$ cat config.mk
export PLATFORM = ihp-sg13g2
export DESIGN_NAME = uart_rx
export DESIGN_NICKNAME = d
export VERILOG_FILES = /design/src/rtl/uart_rx.sv
export SDC_FILE = /design/constraint.sdc
export NUM_CORES = 1
export LEC_CHECK = 0
export BUFFER_PORTS_ARGS = -buffer_cell sg13g2_buf_2
export CORE_MARGIN = 24
export CORE_UTILIZATION = 40
export DETAILED_ROUTE_END_ITERATION = 16
export HOLD_SLACK_MARGIN = 0.15
export PLACE_DENSITY = 0.59
export SETUP_SLACK_MARGIN = 0.15
export SYNTH_ARGS = -nofsm -noshare
export SYNTH_HDL_FRONTEND = slang
export SYNTH_SLANG_ARGS = --single-unit
$ cat constraint.sdc
create_clock -name clk -period 1.5 [get_ports clk]
set_input_delay 0.3 -clock clk [delete_from_list [all_inputs] [get_ports clk]]
set_output_delay 0.3 -clock clk [all_outputs]
set_load 0.005 [all_outputs]
$ cat src/rtl/uart_rx.sv
// uart_rx: asynchronous serial receiver (start bit, DATA_WIDTH data bits LSB
// first, one stop bit, no parity). It samples each bit near mid-period and
// validates the stop bit.
//
// Ports
//   clk        system clock; all logic runs on the rising edge
//   arst       asynchronous reset, active-high
//   rx         serial line, idles high, asynchronous to clk
//   data       last good received word; held until the next good frame
//   dv         one-cycle pulse when data is updated
//   frame_err  one-cycle pulse when the stop bit is sampled low (frame dropped)
//   active     high from start-bit detect until the frame is finished
//
// state   | meaning
// --------+-------------------------------------------------------------
// IDLE    | line idle, waiting for rx_s low
// START   | timing to mid start bit, rejecting short glitches
// DATA    | sampling data bits one bit period apart
// STOP    | sampling the stop bit, publishing data or flagging an error
// CLEANUP | one cycle to drop the pulses before re-arming
module uart_rx #(
    parameter int CLOCK_RATE = 100_000_000,
    parameter int BAUD_RATE  = 115_200,
    parameter int DATA_WIDTH = 8
) (
    input  logic                  clk,
    input  logic                  arst,
    input  logic                  rx,
    output logic [DATA_WIDTH-1:0] data,
    output logic                  dv,
    output logic                  frame_err,
    output logic                  active
);

    localparam int N  = CLOCK_RATE / BAUD_RATE;
    localparam int H  = (N - 1) / 2;
    localparam int CW = $clog2(N);
    localparam int BW = (DATA_WIDTH > 1) ? $clog2(DATA_WIDTH) : 1;

    localparam logic [CW-1:0] CNT_H    = CW'(H);
    localparam logic [CW-1:0] CNT_LAST = CW'(N - 1);
    localparam logic [BW-1:0] BIT_LAST = BW'(DATA_WIDTH - 1);

    typedef enum logic [2:0] {
        IDLE    = 3'd0,
        START   = 3'd1,
        DATA    = 3'd2,
        STOP    = 3'd3,
        CLEANUP = 3'd4
    } state_t;

    state_t                state, state_nxt;
    logic [1:0]            sync;
    logic                  rx_s;
    logic [CW-1:0]         clk_cnt, clk_cnt_nxt;
    logic [BW-1:0]         bit_cnt, bit_cnt_nxt;
    logic [DATA_WIDTH-1:0] shreg, shreg_nxt;
    logic [DATA_WIDTH-1:0] data_nxt;
    logic                  dv_nxt, frame_err_nxt, active_nxt;

    // Two-flop synchroniser; resets to the idle level so that a reset
    // never looks like a start edge.
    always_ff @(posedge clk or posedge arst) begin
        if (arst) begin
            sync <= 2'b11;
        end else begin
            sync <= {sync[0], rx};
        end
    end

    assign rx_s = sync[1];

    always_ff @(posedge clk or posedge arst) begin
        if (arst) begin
            state     <= IDLE;
            clk_cnt   <= '0;
            bit_cnt   <= '0;
            shreg     <= '0;
            data      <= '0;
            dv        <= 1'b0;
            frame_err <= 1'b0;
            active    <= 1'b0;
        end else begin
            state     <= state_nxt;
            clk_cnt   <= clk_cnt_nxt;
            bit_cnt   <= bit_cnt_nxt;
            shreg     <= shreg_nxt;
            data      <= data_nxt;
            dv        <= dv_nxt;
            frame_err <= frame_err_nxt;
            active    <= active_nxt;
        end
    end

    always_comb begin
        state_nxt     = state;
        clk_cnt_nxt   = clk_cnt;
        bit_cnt_nxt   = bit_cnt;
        shreg_nxt     = shreg;
        data_nxt      = data;
        dv_nxt        = 1'b0;
        frame_err_nxt = 1'b0;
        active_nxt    = active;

        case (state)
            IDLE: begin
                clk_cnt_nxt = '0;
                bit_cnt_nxt = '0;
                active_nxt  = 1'b0;
                if (!rx_s) begin
                    // The detect cycle itself counts as the first clock of
                    // the start bit, so the half-bit check lands H clocks
                    // after the edge is first seen.
                    state_nxt   = START;
                    clk_cnt_nxt = CW'(1);
                    active_nxt  = 1'b1;
                end
            end

            START: begin
                if (clk_cnt == CNT_H) begin
                    clk_cnt_nxt = '0;
                    if (!rx_s) begin
                        state_nxt = DATA;
                    end else begin
                        state_nxt  = IDLE;
                        active_nxt = 1'b0;
                    end
                end else begin
                    clk_cnt_nxt = clk_cnt + CW'(1);
                end
            end

            DATA: begin
                if (clk_cnt == CNT_LAST) begin
                    clk_cnt_nxt        = '0;
                    shreg_nxt[bit_cnt] = rx_s;
                    if (bit_cnt == BIT_LAST) begin
                        bit_cnt_nxt = '0;
                        state_nxt   = STOP;
                    end else begin
                        bit_cnt_nxt = bit_cnt + BW'(1);
                    end
                end else begin
                    clk_cnt_nxt = clk_cnt + CW'(1);
                end
            end

            STOP: begin
                if (clk_cnt == CNT_LAST) begin
                    clk_cnt_nxt = '0;
                    state_nxt   = CLEANUP;
                    active_nxt  = 1'b0;
                    if (rx_s) begin
                        data_nxt = shreg;
                        dv_nxt   = 1'b1;
                    end else begin
                        frame_err_nxt = 1'b1;
                    end
                end else begin
                    clk_cnt_nxt = clk_cnt + CW'(1);
                end
            end

            CLEANUP: begin
                state_nxt  = IDLE;
                active_nxt = 1'b0;
            end

            default: begin
                state_nxt   = IDLE;
                clk_cnt_nxt = '0;
                bit_cnt_nxt = '0;
                active_nxt  = 1'b0;
            end
        endcase
    end

endmodule
# After elaboration in Yosys (flattened, before gate mapping)
# Index checks and enable logic that the tools add are counted.
# Widths: inputs -> output; s select.
# classes
mux	27
n_reduce_logical	9
n_addsub	2
magnitude_cmp	2
bitwise	2
eq_ne	13
# ops
op	n
$pmux 10 s4	1
$mux 3	7
$mux 10	2
$ne 2x2->1 const B	6
$pmux 3 s4	1
$mux 1	11
$add 10x1->10 const B	1
$eq 10x10->1 const B	1
$eq 10x9->1 const B	1
$bwmux 8	1
$eq 3x2->1 const B	2
$eq 3x3->1 const B	2
$pmux 3 s2	1
$reduce_and 5->1	1
$lt 3x4->1 const B	1
$pmux 1 s4	1
$reduce_and 2->1	2
$reduce_and 4->1	1
$add 3x1->3 const B	1
$demux 1 s3	1
$eq 3x1->1 const B	1
$ge 3x1->1 const B	1
$logic_not 3->1	1
$reduce_and 3->1	1
other kinds (5)	6
# totals
regBits	37
inputBits	3

# Logic depth before layout (Yosys ltp)
# depth
depth_word	5
ltp_mapped	6

# Worst setup path before layout
# Ideal clock, no wire load.
# synth_timing
path_type	reg-to-reg
from	register clk_cnt[1]
to	register data[0]
path_stages_with_launch	7
setup_time_ns	0.118
t_required_ns	1.382
path_slack_ns	0.251
synth_period_minus_slack_ns	1.249
arrival_ns	1.131
n_path_buf	1
cell_sequence	dfrbpq_1 -> nand4_1 -> nor3_2 -> nand2_2 -> or4_1 -> buf_4 -> mux2_1
# synth_via
elab_chain_len	2
# synth_lines
item	line_no	source
from (decl)	55	logic [CW-1:0] clk_cnt, clk_cnt_nxt;
from (signal assigned)	85	clk_cnt <= clk_cnt_nxt;
$eq 10x10->1	150	if (clk_cnt == CNT_LAST) begin
$reduce_and 3->1 (no source line)	--	
to (signal assigned)	88	data <= data_nxt;
to (decl)	29	output logic [DATA_WIDTH-1:0] data,
# Every way passes these cells.
# A chain may end at the register's enable or synchronous reset.

# Worst setup path in the final report
# layout_timing
from	register clk_cnt[1]
to	register data[4]
# The elaborated chain is that of the path after synthesis.

==> flow_summary.toml <==
[global_route]
grt_pass1_wl_um = 8780
grt-busiest-layer = "Metal2"
use_metal3_pct = 6.22
grt_pass1_vias = 1394
grt.overflow.total = 0
track_usage_pct = 4.16
grt_max_degree = 9
antenna_found_initial = 0
use_metal4_pct = 0
grtUsagemetal2_pct = 11.0

[detailed_routing]
viasPerCell = 6.39
ant_nets = 0
num_vias = 1412
routedWlPerCell_um = 24.4
dr.pass1.iters = 4
drt_iter0_drc = 75
drt-total-wl_um = 5400
drc = 0

[placement]
io_buffers = 13
dp_hpwl_um = 4070
gp_congestion = 0.478

[sta]
skew_ns = 0.00463
period_share_pct = 85.4
fmax_mhz = 780
fanout_violations = 0
rsz0062_at_grt = "no"
setup_violations = 0
period_needed_ns = 1.28
hold_viol_final = 0
worstMarginPinSlew_ns = 0.225
relSlewSlack_pct = 91.0
slew_viol_final = 0
fin_setup_tns_ns = 0

[setup_path]
crit_path_max_incr_delay_ns = 0.24
path_depth = 6
crit_arrival_ns = 1.39
worst-r2r-cell-count = 6
crit_type = "reg -> reg"
cp_slowest_cell = "or4_1"
end_kind = "flop"
critPathMaxFanout = 8
crit_family = "simple AND/OR/NAND/NOR gates"
crit_path_start_kind = "flop"
crit_buf_inv = 1
crit_required_ns = 1.61
cp_cell_sequence = "nand4_1, nor3_2, nand2_2, or4_1, buf_4, mux2_1"

[cts]
clk_pin_slew_ns = 0.04
tritoncts = "built"
clockBufferDepth = 2
root_buffer = "buf_4"
clk_latency_ns = 0.23
cts_buffers = 9
clock-sinks = 37
cts_max_level = 3

[cells_and_area]
drive_gt1_share_pct = 15.8
area_delta_synth_final_pct = 12.3
final_cell_mix = "dfrbpq_1, buf_2, nor2_1, mux2_1, nand2_1"
fin_nets = 223
layout_commonest_cell = "dfrbpq_1"
n_antenna_cell = 0

[die]
die_h_um = 139
dieArea_mm2 = 0.0192
start_util_pct = 41.8
core_area_mm2 = 0.00785
io_pins = 14
num_tap_cells = 0
num_rows = 23
die_w_um = 139

[job]
maxCapViolations = 0

[logic_synthesis]
synth_seq_cells = 37
synth_cell_type_count = 28
syn_area_mm2 = 0.00328
syn-instance-count = 181
yosys-top-cells-area = "dfrbpq_1, mux2_1, nor2_1, o21ai_1, nand2_1"
avgSynthCellArea_um2 = 18.1
ys_seq_area_share_pct = 55.3
post-synth-top-area-fraction_pct = 55.3
synth_nets = 184
synth_warnings = 1
synth_area_leader_cell = "dfrbpq_1"

[pwr]
p_total_mw = 2.19
powerDensity_mw_per_mm2 = 596
p_leak_nw = 278
irDropWorstVdd_mv = 3.56

[min_path]
min_path_cells = 0
min_path_type = "reg -> reg"

[status]
status = "finished clean"
[what timing repair did]
action	CTS	global route
endpoints found under the setup margin	7	23
hold endpoints to repair	0	1
hold buffers	0	1
setup buffers	1	4
pin swaps	1	4
resized for setup	0	6
[cells in the mapped netlist]
cell,instances
or2_1,2
nand3_1,12
a21o_1,1
inv_1,12
buf_4,1
or4_1,2
xor2_1,3
a21oi_1,9
nand2_2,1
nand3b_1,1
nand4_1,5
nor2_1,18
nor2b_1,1
a221oi_1,1
a22oi_1,2
mux2_1,17
and2_1,4
nor3_1,6
and4_1,1
nand2b_1,3
buf_1,5
nand2_1,15
dfrbpq_1,37
nor4_2,1
nor3_2,1
o21ai_1,14
and3_1,1
xnor2_1,5
[per-stage QoR]
stage	instance area [µm²]	hold slack, ns	cells	util [%]	setup WS (ns)
after floorplan	3280	0.184	181	-	0.251
after global placement	3460	0.184	203	44.1	0.183
after detailed placement	3460	0.186	203	44.1	0.149
after CTS	3610	0.168	216	46.1	0.178
after global routing	3680	0.199	221	46.9	0.161
final	3680	0.196	221	46.9	0.219
[area by class of cell]
cell class	count	area [µm²]
inverters	12	67.1
fillers	450	4160
clock inverters	3	16.3
repair buffers	34	298
flip-flops and latches	37	1810
clock buffers	9	131
multi-input cells	126	1360
[layer usage]
metal / vias up / part of all wire [%] / wire length [µm]
Metal4: 0 / 1.0 / 55
Metal2: 663 / 55 / 2990
Metal5: - / 0 / 0
Metal1: 733 / - / -
Metal3: 16 / 44 / 2360
[path summary, 6_finish.rpt]
kind / from / end / slack, ns
max: clk_cnt[1] / data[4] / 0.22
min: sync[0] / sync[1] / 0.20
max reg2reg: clk_cnt[1] / data[4] / 0.22
min reg2reg: sync[0] / sync[1] / 0.20
max in group asynchronous: arst / clk_cnt[7] / 0.69
min in group asynchronous: arst / data[1] / 0.45
[worst register-to-register path: stages (launching register included)]
cell	delay, ns
dfrbpq_2	0.22
nand4_1	0.14
nor3_2	0.18
nand2_2	0.12
or4_1	0.24
buf_4	0.12
mux2_1	0.13
[power breakdown]
| group | switching, mW | total, mW | internal [mW] |
|---|---|---|---|
| Clock | 0.219 | 0.445 | 0.225 |
| Sequential | 0.0700 | 1.52 | 1.45 |
| Combinational | 0.132 | 0.232 | 0.101 |
| Total | 0.421 | 2.19 | 1.77 |
[registers in the layout (all words and copies together), names as in the netlist]
register	count
bit_cnt	3
dv	1
shreg	8
state	3
clk_cnt	10
data	8
active	1
frame_err	1
sync	2
[logic make-up after synthesis]
| family | Yosys count | share of synthesized area [%] |
|---|---|---|
| DFF | 37 | 55.3 |
| muxes | 17 | 9.41 |
| xor gates and xnor gates | 8 | 3.54 |
| AOI/OAI and AO/OA | 27 | 7.86 |
| buffers and inverters | 18 | 3.54 |
| and+or+nand+nor | 74 | 20.3 |
No activity file was read; power rests on OpenSTA's default activity.
